[src/rtl/pipelined_addsub.sv]
// Pipelined two's-complement adder/subtractor: each stage ripples one WIDTH/STAGES
// chunk and registers its carry; valid/ready handshake with a single global stall.
module pipelined_addsub #(
  parameter int WIDTH  = 32,
  parameter int STAGES = 4
) (
  input  logic             clk,
  input  logic             reset,
  input  logic             in_valid,
  output logic             in_ready,
  input  logic [WIDTH-1:0] a,
  input  logic [WIDTH-1:0] b,
  input  logic             sub,
  output logic             out_valid,
  input  logic             out_ready,
  output logic [WIDTH-1:0] sum,
  output logic             carryout,
  output logic             overflow,
  output logic             zero
);

  localparam int C = WIDTH / STAGES;

  logic advance;

  assign advance  = !out_valid || out_ready;
  assign in_ready = advance;

  for (genvar k = 0; k < STAGES; k++) begin : g_stage
    logic             iv;
    logic             ic;
    logic [WIDTH-1:0] ia;
    logic [WIDTH-1:0] ib;
    logic [WIDTH-1:0] isum;
    logic [C-1:0]     ac;
    logic [C-1:0]     bc;
    logic [C:0]       part;
    logic [WIDTH-1:0] ns;

    if (k == 0) begin : g_src
      // Operand B is inverted once on entry; the carry-in supplies the +1.
      assign iv   = in_valid;
      assign ic   = sub;
      assign ia   = a;
      assign ib   = sub ? ~b : b;
      assign isum = '0;
    end else begin : g_link
      assign iv   = g_stage[k-1].g_pipe.rv;
      assign ic   = g_stage[k-1].g_pipe.rc;
      assign ia   = g_stage[k-1].g_pipe.ra;
      assign ib   = g_stage[k-1].g_pipe.rb;
      assign isum = g_stage[k-1].g_pipe.rs;
    end

    assign ac   = C'(ia >> (k * C));
    assign bc   = C'(ib >> (k * C));
    assign part = {1'b0, ac} + {1'b0, bc} + (C + 1)'(ic);

    always_comb begin
      ns           = isum;
      ns[k*C +: C] = part[C-1:0];
    end

    if (k < STAGES - 1) begin : g_pipe
      logic             rv;
      logic             rc;
      logic [WIDTH-1:0] ra;
      logic [WIDTH-1:0] rb;
      logic [WIDTH-1:0] rs;

      always_ff @(posedge clk or posedge reset) begin
        if (reset) begin
          rv <= 1'b0;
        end else if (advance) begin
          rv <= iv;
        end
      end

      always_ff @(posedge clk) begin
        if (advance) begin
          rc <= part[C];
          ra <= ia;
          rb <= ib;
          rs <= ns;
        end
      end
    end else begin : g_out
      always_ff @(posedge clk or posedge reset) begin
        if (reset) begin
          out_valid <= 1'b0;
          sum       <= '0;
          carryout  <= 1'b0;
          overflow  <= 1'b0;
          zero      <= 1'b0;
        end else if (advance) begin
          out_valid <= iv;
          sum       <= ns;
          carryout  <= part[C];
          overflow  <= (ia[WIDTH-1] == ib[WIDTH-1]) && (ns[WIDTH-1] != ia[WIDTH-1]);
          zero      <= (ns == '0);
        end
      end
    end
  end

endmodule

[config.mk]
export PLATFORM = asap7
export DESIGN_NAME = pipelined_addsub
export DESIGN_NICKNAME = d
export VERILOG_FILES = /design/src/rtl/pipelined_addsub.sv
export SDC_FILE = /design/constraint.sdc
export NUM_CORES = 1
export LEC_CHECK = 0
export CORE_ASPECT_RATIO = 0.5
export CORE_MARGIN = 3
export CORE_UTILIZATION = 50
export CORNER = BC
export CTS_BUF_LIST = BUFx8_ASAP7_75t_R
export DETAILED_ROUTE_END_ITERATION = 10
export DONT_BUFFER_PORTS = 1
export PLACE_DENSITY = 0.68
export SYNTH_ARGS = -nofsm -noshare
export SYNTH_HDL_FRONTEND = slang
export SYNTH_SLANG_ARGS = --single-unit
export TNS_END_PERCENT = 30
[constraint.sdc]
# times in ps, capacitances in fF
create_clock -name clk -period 810 [get_ports clk]
set_input_delay 202.5 -clock clk [delete_from_list [all_inputs] [get_ports clk]]
set_output_delay 202.5 -clock clk [all_outputs]
set_load 2 [all_outputs]
==> flow_metrics.env, run 1 <==
export IMPL_status="completed"
export IMPL_path_buf_inv=1
export IMPL_max_freq_mhz=1910
export IMPL_cts_repair_resized=0
export IMPL_synth_most_common_cell="DFFHQNx1"
export IMPL_slew_viol_final=0
export IMPL_setup_ws_ps=286
export IMPL_finalCritPeriodShare_pct=64.6
export IMPL_synth_top_area_cell="DFFHQNx1"
export IMPL_grt_m3_usage_pct=9.64
export IMPL_cap_violations=0
export IMPL_finalPower_mw=1.72
export IMPL_cp_cell_sequence="NOR2x2, INVx3"
export IMPL_crit_family="buffers and inverters"
export IMPL_die_w_um=28.6
export IMPL_num_vias=7143
export IMPL_wl_m4_um=162
export IMPL_cts_tree="done"
export IMPL_area_growth_pct=4.19
export IMPL_hold_path_class="reg -> reg"
export IMPL_clock_path_buffers=2
export IMPL_dpl_instance_area_um2=129
export IMPL_ys_warn_count=1
export IMPL_place_ws_ps=294
export IMPL_gr_usage_all_layers_pct=5.41
export IMPL_num_fill_cells=1208
export IMPL_clk_pin_slew_worst_paths_ps=15
export IMPL_avgSynthCellArea_um2=0.145
export IMPL_cts_setup_buffers=0
export IMPL_peakVddDrop_mv=3.87
export IMPL_cp_startpoint="out_ready"
export IMPL_ys_ff_latch=186
export IMPL_core_area_um2=244
export IMPL_htreeDepth=4
export IMPL_numCtsBuffers=17
export IMPL_p_per_area_mw_per_mm2=12900
export IMPL_post_dp_hpwl_mm=1.61
export IMPL_setup_viol=0
export IMPL_m3RoutedLength_um=973
export IMPL_crit_fanout=49
export IMPL_grt_pass1_vias=6600
export IMPL_wl_m2_um=863
export IMPL_fin_hold_ws_ps=31.9
export IMPL_cp_slowest_stage_delay_ps=68
export IMPL_slowest_stage="INVx3"
export IMPL_holdBufCountCts=0
export IMPL_synth_area_um2=128
export IMPL_cts_root_buffer="BUFx8"
export IMPL_start_util_pct=52.4
export IMPL_gp_congestion=0.532
export IMPL_nets=976
export IMPL_ioPinCount=106
export IMPL_relSlewSlack_pct=25.7
export IMPL_antenna_cells=0
export IMPL_drtAntennaViolNets=0
export IMPL_gr_max_usage_layer="M2"
export IMPL_fin_area_um2=133
export IMPL_vias_per_cell=7.22
export IMPL_critPathLaunchType="input port"
export IMPL_endpoint="in_ready"
export IMPL_grt_max_degree=101
export IMPL_die_area_um2=495
export IMPL_r2r_slack_ps=420
export IMPL_yosys_top_cells_count="DFFHQNx1, AND2x2, AO21x1"
export IMPL_fin_cells=990
export IMPL_r2r_end="g_stage[0].g_pipe.rs[6]"
export IMPL_finalHoldViolCount=0
export IMPL_layout_drive_gt1_share_pct=34.5
export IMPL_synthCells=882
export IMPL_place_port_buffers=0
export IMPL_reg2reg_from="out_valid"
export IMPL_critPathKind="in -> out"
export IMPL_drc=0
export IMPL_p_leak_nw=78.6
export IMPL_grt_use_m2_pct=11.5
export IMPL_reg2reg_depth=6
export IMPL_grt_ovfl_total=0
export IMPL_clock_sinks=186
export IMPL_fin_skew_ps=4.90
export IMPL_endpoint_kind="primary output"
export IMPL_drtIter0Drc=170
export IMPL_cp_arrival_ps=321
export IMPL_wl_per_cell_um=2.21
export IMPL_async_flop_share_pct=21.0
export IMPL_row_count=40
export IMPL_synth_top_area_share_pct=33.5
export IMPL_rsz0062_at_grt="false"
export IMPL_synth_area_leaders="DFFHQNx1, DFFASRHQNx1, AOI21x1"
export IMPL_synth_yosys_seq_area_share_pct=45.1
export IMPL_wl_mm=2.19
export IMPL_die_y_um=17.3
export IMPL_post_route_util_pct=54.6
export IMPL_placed_cells=958
export IMPL_crit_required_ps=608
export IMPL_grt_pass1_wl_mm=3.46
export IMPL_fin_crit_ps=524
export IMPL_ys_types=42
export IMPL_fin_tns_setup_ps=0
export IMPL_firstDrtPassIters=4
export IMPL_worst_pin_slew_ps=238
export IMPL_grt_util_m4_pct=2.36
export IMPL_yosys_most_used_dff="DFFHQNx1"
export IMPL_insertion_delay_ps=51
export IMPL_worst_path_stages=2
==> registers in the layout, indices dropped and copies added (netlist names) <==
signal and cells:
carryout 1, g_stage.g_pipe.ra 48, g_stage.g_pipe.rb 48, g_stage.g_pipe.rc 3, g_stage.g_pipe.rs 48, g_stage.g_pipe.rv 3, out_valid 1, overflow 1
sum 32, zero 1
==> layout make-up <==
type | count | area (µm²) | area share, %
Tap cell | 80 | 2.33 | 1.75
Timing Repair Buffer | 5 | 0.554 | 0.416
Inverter | 69 | 3.06 | 2.30
Sequential cell | 186 | 57.6 | 43.3
Clock inverter | 13 | 0.948 | 0.712
Multi-Input combinational cell | 579 | 63.6 | 47.8
Clock buffer | 19 | 3.32 | 2.50
Tie cell | 39 | 1.71 | 1.28
==> per-layer routing <==
metal	vias up	part of all wire [%]
M7	-	0
M6	2	0
M5	6	8.7
M4	127	7.4
M3	262	44
M2	3890	39
M1	2856	-
==> layout by cell type, fill, tap and decap left out, types with 2 or more instances in the layout <==
master,netlist,layout
AND2x2,91,91
AND3x1,2,2
AND4x1,7,7
AND5x1,2,2
AO21x1,74,74
AO22x1,2,2
AOI21x1,73,73
BUFx3,0,3
BUFx6f,1,2
BUFx8,0,19
DFFASRHQNx1,39,39
DFFHQNx1,147,147
FAx1,10,10
INVx1,68,69
INVx2,1,4
INVx3,0,4
INVx4,0,3
INVx5,0,2
MAJx2,22,22
NAND2x1,55,55
NOR2x1,60,60
OA211x2,17,17
OA21x2,49,49
OA221x2,3,3
OA22x2,7,7
OA31x2,2,2
OAI21x1,5,5
OAI22x1,3,3
OR2x2,11,11
OR3x1,2,2
TIEHIx1,1,39
XNOR2x2,30,30
XOR2x2,39,39
==> power by group <==
part	leakage [nW]	switching, mW	internal, mW
Sequential	26.8	0.137	0.620
Combinational	48.2	0.321	0.403
Clock	3.53	0.125	0.113
==> how the worst min path moves through the flow <==
stage | from | to | slack, ps | cells past startpoint
after detailed placement | g_stage[1].g_pipe.rb[29] | g_stage[2].g_pipe.rb[29] | 35 | 1
after global placement | g_stage[1].g_pipe.rb[31] | g_stage[2].g_pipe.rb[31] | 35 | 1
after CTS | g_stage[1].g_pipe.rb[29] | g_stage[2].g_pipe.rb[29] | 33 | 1
final | g_stage[1].g_pipe.rb[26] | g_stage[2].g_pipe.rb[26] | 32 | 1
after floorplan | g_stage[0].g_pipe.rs[1] | g_stage[1].g_pipe.rs[1] | 35 | 1
after global routing | g_stage[0].g_pipe.rb[24] | g_stage[1].g_pipe.rb[24] | 34 | 1
==> cells by family (layout without fill, tap and decap cells) <==
group           Yosys count  after routing  synth area share, %
compound gates          242            242                 20.8
flops                   186            186                 45.1
other cells               1             39               0.0342
xor+xnor                 70             70                 8.79
buf+inv                 116            106                 5.11
fa+ha+maj                32             32                 3.85
simple gates            235            235                 16.3
(Power assumes the default switching activity.)
==> inputs of run 2 (changes only) <==
- clock period: 810 -> 531 ps (I/O delays scaled with it)
==> run 2 against run 1 <==
Register-to-register slack got worse by 190 ps. First-iteration DRC count decreased by 8.8%. Wire length down 0.78%. Worst hold slack got worse by 0.41 ps. Die area unchanged. Core utilization up 0.072 points. Setup slack got worse by 120 ps. Final cell count rose by 0.10%. Clock power is 55% higher. Critical endpoint unchanged.
==> flow_metrics.env, run 2 (synthesis results as in run 1) <==
export IMPL_final_cell_mix="DFFHQNx1, AND2x2, AO21x1"
export IMPL_area_growth_pct=4.32
export IMPL_relSlewSlack_pct=16.2
export IMPL_gr_usage_all_layers_pct=5.36
export IMPL_numCtsBuffers=17
export IMPL_fin_area_um2=133
export IMPL_setup_viol=0
export IMPL_cp_cell_sequence="NOR2x2, INVx3"
export IMPL_vias_per_cell=7.12
export IMPL_cap_violations=0
export IMPL_cts_repair_resized=0
export IMPL_firstDrtPassIters=4
export IMPL_cp_slowest_stage_delay_ps=52
export IMPL_wl_per_cell_um=2.19
export IMPL_die_area_um2=495
export IMPL_grt_ovfl_total=0
export IMPL_placed_cells=959
export IMPL_num_vias=7053
export IMPL_ioPinCount=106
export IMPL_status="completed"
export IMPL_grt_pass1_wl_mm=3.42
export IMPL_r2r_slack_ps=234
export IMPL_nets=977
export IMPL_grt_pass1_vias=6564
export IMPL_slowest_stage="INVx3"
export IMPL_fin_crit_ps=363
export IMPL_drtIter0Drc=155
export IMPL_die_y_um=17.3
export IMPL_fin_tns_setup_ps=0
export IMPL_fin_cells=991
export IMPL_critPathLaunchType="input port"
export IMPL_p_per_area_mw_per_mm2=19700
export IMPL_start_util_pct=52.4
export IMPL_hold_path_class="reg -> reg"
export IMPL_worst_pin_slew_ps=268
export IMPL_crit_family="buffers and inverters"
export IMPL_cts_setup_buffers=0
export IMPL_clock_path_buffers=2
export IMPL_row_count=40
export IMPL_dpl_instance_area_um2=129
export IMPL_crit_fanout=40
export IMPL_finalHoldViolCount=0
export IMPL_crit_required_ps=398
export IMPL_clock_sinks=186
export IMPL_top_regs="g_stage.g_pipe.ra (48), g_stage.g_pipe.rb (48), g_stage.g_pipe.rs (48)"
export IMPL_critPathKind="in -> out"
export IMPL_slew_viol_final=0
export IMPL_die_w_um=28.6
export IMPL_p_leak_nw=78.8
export IMPL_core_area_um2=244
export IMPL_post_dp_hpwl_mm=1.62
export IMPL_clk_pin_slew_worst_paths_ps=15
export IMPL_antenna_cells=0
export IMPL_drc=0
export IMPL_path_buf_inv=1
export IMPL_cts_root_buffer="BUFx8"
export IMPL_worst_path_stages=2
export IMPL_max_freq_mhz=2750
export IMPL_wl_mm=2.17
export IMPL_grt_max_degree=78
export IMPL_finalPower_mw=2.62
export IMPL_drtAntennaViolNets=0
export IMPL_layout_drive_gt1_share_pct=34.7
export IMPL_cts_tree="done"
export IMPL_gp_congestion=0.530
export IMPL_endpoint_kind="primary output"
export IMPL_rsz0062_at_grt="false"
export IMPL_finalCritPeriodShare_pct=68.4
export IMPL_reg2reg_depth=6
export IMPL_peakVddDrop_mv=5.54
export IMPL_fin_skew_ps=4.91
export IMPL_place_port_buffers=0
export IMPL_insertion_delay_ps=51
export IMPL_cp_arrival_ps=231
export IMPL_min_delay_path_depth=1
export IMPL_holdBufCountCts=0
export IMPL_layout_commonest_cell="DFFHQNx1"
export IMPL_htreeDepth=4
export IMPL_fin_hold_ws_ps=31.5
[run 2: cell count changes in the layout (fill, tap and decap cells not counted)]
cell / before / now
INVx2: 4 / 2
BUFx3: 3 / 4
INVx6: 0 / 1
INVx5: 2 / 5
INVx1: 69 / 68
BUFx8: 19 / 18
[run 2: report_power, final]
part           internal (mW)  switching (mW)
Clock                  0.169           0.202
Sequential             0.946           0.210
Combinational          0.609           0.488
Total                   1.72           0.900
[run 2: routing by layer]
layer | vias to the layer above | wire length, µm | GRT usage [%]
M6 | 0 | 0 | 0
M2 | 3805 | 873 | 11.5
M1 | 2859 | - | -
M5 | 4 | 195 | 3.42
M7 | - | 0 | 0
M3 | 261 | 949 | 9.42
M4 | 124 | 156 | 2.20
[run 2: through the flow]
step	util, %	setup slack [ps]
floorplan	-	110
global placement	52.9	158
detailed placement	52.9	162
CTS	54.7	167
global route	54.7	159
finish	54.7	168
[run 2: final timing paths]
kind / start / to
max in group asynchronous: reset / sum[21]
max reg2reg: out_valid / g_stage[0].g_pipe.rs[6]
min: g_stage[1].g_pipe.rb[28] / g_stage[2].g_pipe.rb[28]
max: out_ready / in_ready
min in group asynchronous: reset / overflow
min reg2reg: g_stage[1].g_pipe.rb[28] / g_stage[2].g_pipe.rb[28]
[run 2: layout make-up]
cell class	count	area, µm²
fillers	1258	110
multi-input cells	579	63.6
flip-flops and latches	186	57.6
clock buffers	18	3.15
inverters	69	3.06
well taps	80	2.33
tie cells	39	1.71
clock inverters	14	1.21
repair buffers	6	0.642
[run 2: worst reg2reg max path: cells and delay by family, from the launching register on]
kind | cells | stage delay [ps]
simple gates | 2 | 92
buf+inv | 2 | 106
compound gates | 2 | 37
flops | 1 | 50
==> inputs of run 3 (changes only) <==
- ABC_AREA: unset -> 1
- clock period: 531 -> 340 ps (I/O delays scaled with it)
==> run 3 against run 2 <==
First-iteration DRC count increased by 28%. Critical path depth grew 10. Design area is 1.9% higher. Flip-flop and latch count did not move.
==> flow_metrics.env, run 3 <==
export IMPL_antenna_cells=0
export IMPL_synth_area_leaders="DFFHQNx1, DFFASRHQNx1, NOR2x1"
export IMPL_slowest_stage="FAx1"
export IMPL_p_leak_nw=77.7
export IMPL_setup_viol=0
export IMPL_wl_mm=2.28
export IMPL_crit_required_ps=383
export IMPL_finalHoldViolCount=0
export IMPL_seqPwrFrac_pct=42.3
export IMPL_async_flop_share_pct=21.0
export IMPL_fin_skew_ps=3.68
export IMPL_cp_arrival_ps=311
export IMPL_numCtsBuffers=17
export IMPL_grt_max_degree=114
export IMPL_post_dp_hpwl_mm=1.77
export IMPL_wl_m2_um=940
export IMPL_endpoint_kind="register"
export IMPL_p_per_area_mw_per_mm2=31000
export IMPL_relSlewSlack_pct=43.4
export IMPL_reg2reg_depth=12
export IMPL_critPathLaunchType="register"
export IMPL_slew_viol_final=0
export IMPL_drc=0
export IMPL_clock_sinks=186
export IMPL_wl_m4_um=166
export IMPL_ys_warn_count=1
export IMPL_rsz0062_at_grt="false"
export IMPL_avgSynthCellArea_um2=0.136
export IMPL_place_ws_ps=53.6
export IMPL_nets=1049
export IMPL_finalCritPeriodShare_pct=78.9
export IMPL_hold_end="g_stage[2].g_pipe.rs[6]"
export IMPL_wl_per_cell_um=2.14
export IMPL_r2r_slack_ps=72
export IMPL_die_area_um2=500
export IMPL_cts_root_buffer="BUFx8"
export IMPL_cap_violations=0
export IMPL_htreeDepth=4
export IMPL_pwr_share_clk_pct=13.4
export IMPL_holdBufCountCts=0
export IMPL_fin_cells=1065
export IMPL_num_vias=7235
export IMPL_ys_ff_latch=186
export IMPL_cp_cell_sequence="INVx1, FAx1, INVx1, FAx1, NAND2x1, NOR2x1, NAND2x1, NOR2x1, NAND3x1, NOR3x1, NAND3x1, OAI21x1"
export IMPL_cts_setup_buffers=0
export IMPL_start_util_pct=51.5
export IMPL_synth_yosys_seq_area_share_pct=44.5
export IMPL_cts_tree="done"
export IMPL_clk_pin_slew_worst_paths_ps=15
export IMPL_synthCells=951
export IMPL_synth_top_area_cell="DFFHQNx1"
export IMPL_cp_slowest_stage_delay_ps=57
export IMPL_p_comb_share_pct=44.3
export IMPL_insertion_delay_ps=50
export IMPL_area_growth_pct=4.89
export IMPL_placed_cells=1033
export IMPL_yosys_most_used_dff="DFFHQNx1"
export IMPL_r2r_end="zero"
export IMPL_drtIter0Drc=199
export IMPL_status="completed"
export IMPL_fin_crit_ps=268
export IMPL_die_w_um=28.8
export IMPL_firstDrtPassIters=4
export IMPL_row_count=41
export IMPL_switchingPower_mw=1.61
export IMPL_yosys_top_cells_count="NOR2x1, DFFHQNx1, AO21x1"
export IMPL_hold_start="g_stage[1].g_pipe.rs[6]"
export IMPL_peakVddDrop_mv=8.25
export IMPL_synth_area_um2=130
export IMPL_min_delay_path_depth=1
export IMPL_crit_fanout=4
export IMPL_critPathKind="reg -> reg"
export IMPL_fin_tns_setup_ps=0
export IMPL_synth_most_common_cell="NOR2x1"
export IMPL_grt_ovfl_total=0
export IMPL_grt_pass1_vias=6811
export IMPL_hold_path_class="reg -> reg"
export IMPL_finalPower_mw=4.22
export IMPL_ioPinCount=106
export IMPL_p_int_mw=2.61
export IMPL_drtAntennaViolNets=0
export IMPL_swShare_pct=38.1
export IMPL_clock_path_buffers=2
export IMPL_layout_drive_gt1_share_pct=19.6
export IMPL_cts_repair_resized=0
export IMPL_final_cell_mix="NOR2x1, DFFHQNx1, AO21x1"
export IMPL_worst_pin_slew_ps=181
export IMPL_top_regs="g_stage.g_pipe.ra (48), g_stage.g_pipe.rb (48), g_stage.g_pipe.rs (48)"
export IMPL_place_port_buffers=0
export IMPL_grt_pass1_wl_mm=3.58
export IMPL_synth_top_area_share_pct=33.1
export IMPL_gr_usage_all_layers_pct=5.63
export IMPL_m3RoutedLength_mm=1.01
export IMPL_ys_types=30
export IMPL_core_area_um2=252
export IMPL_fin_hold_ws_ps=31.9
export IMPL_die_y_um=17.4
export IMPL_gp_congestion=0.531
export IMPL_layout_commonest_cell="NOR2x1"
export IMPL_max_freq_mhz=3730
export IMPL_vias_per_cell=6.79
export IMPL_setup_ws_ps=71.6
export IMPL_reg2reg_from="g_stage[2].g_pipe.rc"
run 3: changes by cell type after synthesis, moves of 9 or more:
cell	previous run	this run
AND2x2	91	77
AO21x1	74	144
AOI21x1	73	61
INVx1	68	104
MAJx2	22	4
NOR2x1	60	151
OA211x2	17	0
OA21x2	49	5
OAI21x1	5	16
OR2x2	11	2
XNOR2x2	30	10
XOR2x2	39	51
run 3: cell families after synthesis:
family | synth area share [%]
simple gates | 20.2
compound gates | 17.9
flops | 44.5
buf+inv | 6.46
xor+xnor | 8.90
fa+ha+maj | 1.98
other cells | 0.0338
run 3: worst max path at each step:
stage,startpoint,slack [ps],endpoint,depth (start not counted)
finish,g_stage[2].g_pipe.rc,72,zero,12
global route,g_stage[2].g_pipe.rc,55,zero,12
CTS,g_stage[2].g_pipe.rc,72,zero,12
detailed placement,sub,54,g_stage[0].g_pipe.rs[5],8
global placement,sub,57,g_stage[0].g_pipe.rs[5],8
floorplan,sub,30,g_stage[0].g_pipe.rs[5],11
run 3: critical path, delay by kind of cell (launching register included):
family | cells | cell delay (ps)
buffers and inverters | 2 | 34
DFF | 1 | 42
adders and majority gates | 2 | 91
AOI/OAI and AO/OA | 1 | 8
and+or+nand+nor | 7 | 87
run 3: through the flow:
step           cell area [µm²]  utilization [%]
2_1_floorplan              131                -
3_3_place_gp               132             52.3
3_5_place_dp               132             52.3
4_1_cts                    136             54.0
5_1_grt                    136             54.0
6_report                   136             54.0
run 3: area by class of cell:
type                       instances  area [µm²]
clock buffer                      17        2.97
tap                               82        2.39
inverter                         108        4.86
timing repair buffer               7        1.49
tie                               39        1.71
sequential                       186        57.6
fill                            1311         116
clock inverter                    15        1.27
multi-input combinational        611        63.5
run 3: per-layer routing:
layer | vias up | GRT usage, %
M5 | 2 | 2.77
M6 | 0 | 0
M7 | - | 0
M3 | 276 | 10.1
M1 | 2930 | -
M4 | 116 | 2.62
M2 | 3911 | 12.3
run 3: power by group through the flow:
stage               logic [mW]  registers, mW  clock network (mW)
finish                    1.87           1.78               0.567
global route              1.97           1.81               0.598
CTS                       1.88           1.79               0.576
detailed placement        1.88           1.81                   0
global placement          1.86           1.81                   0
floorplan                 1.74           1.76                   0
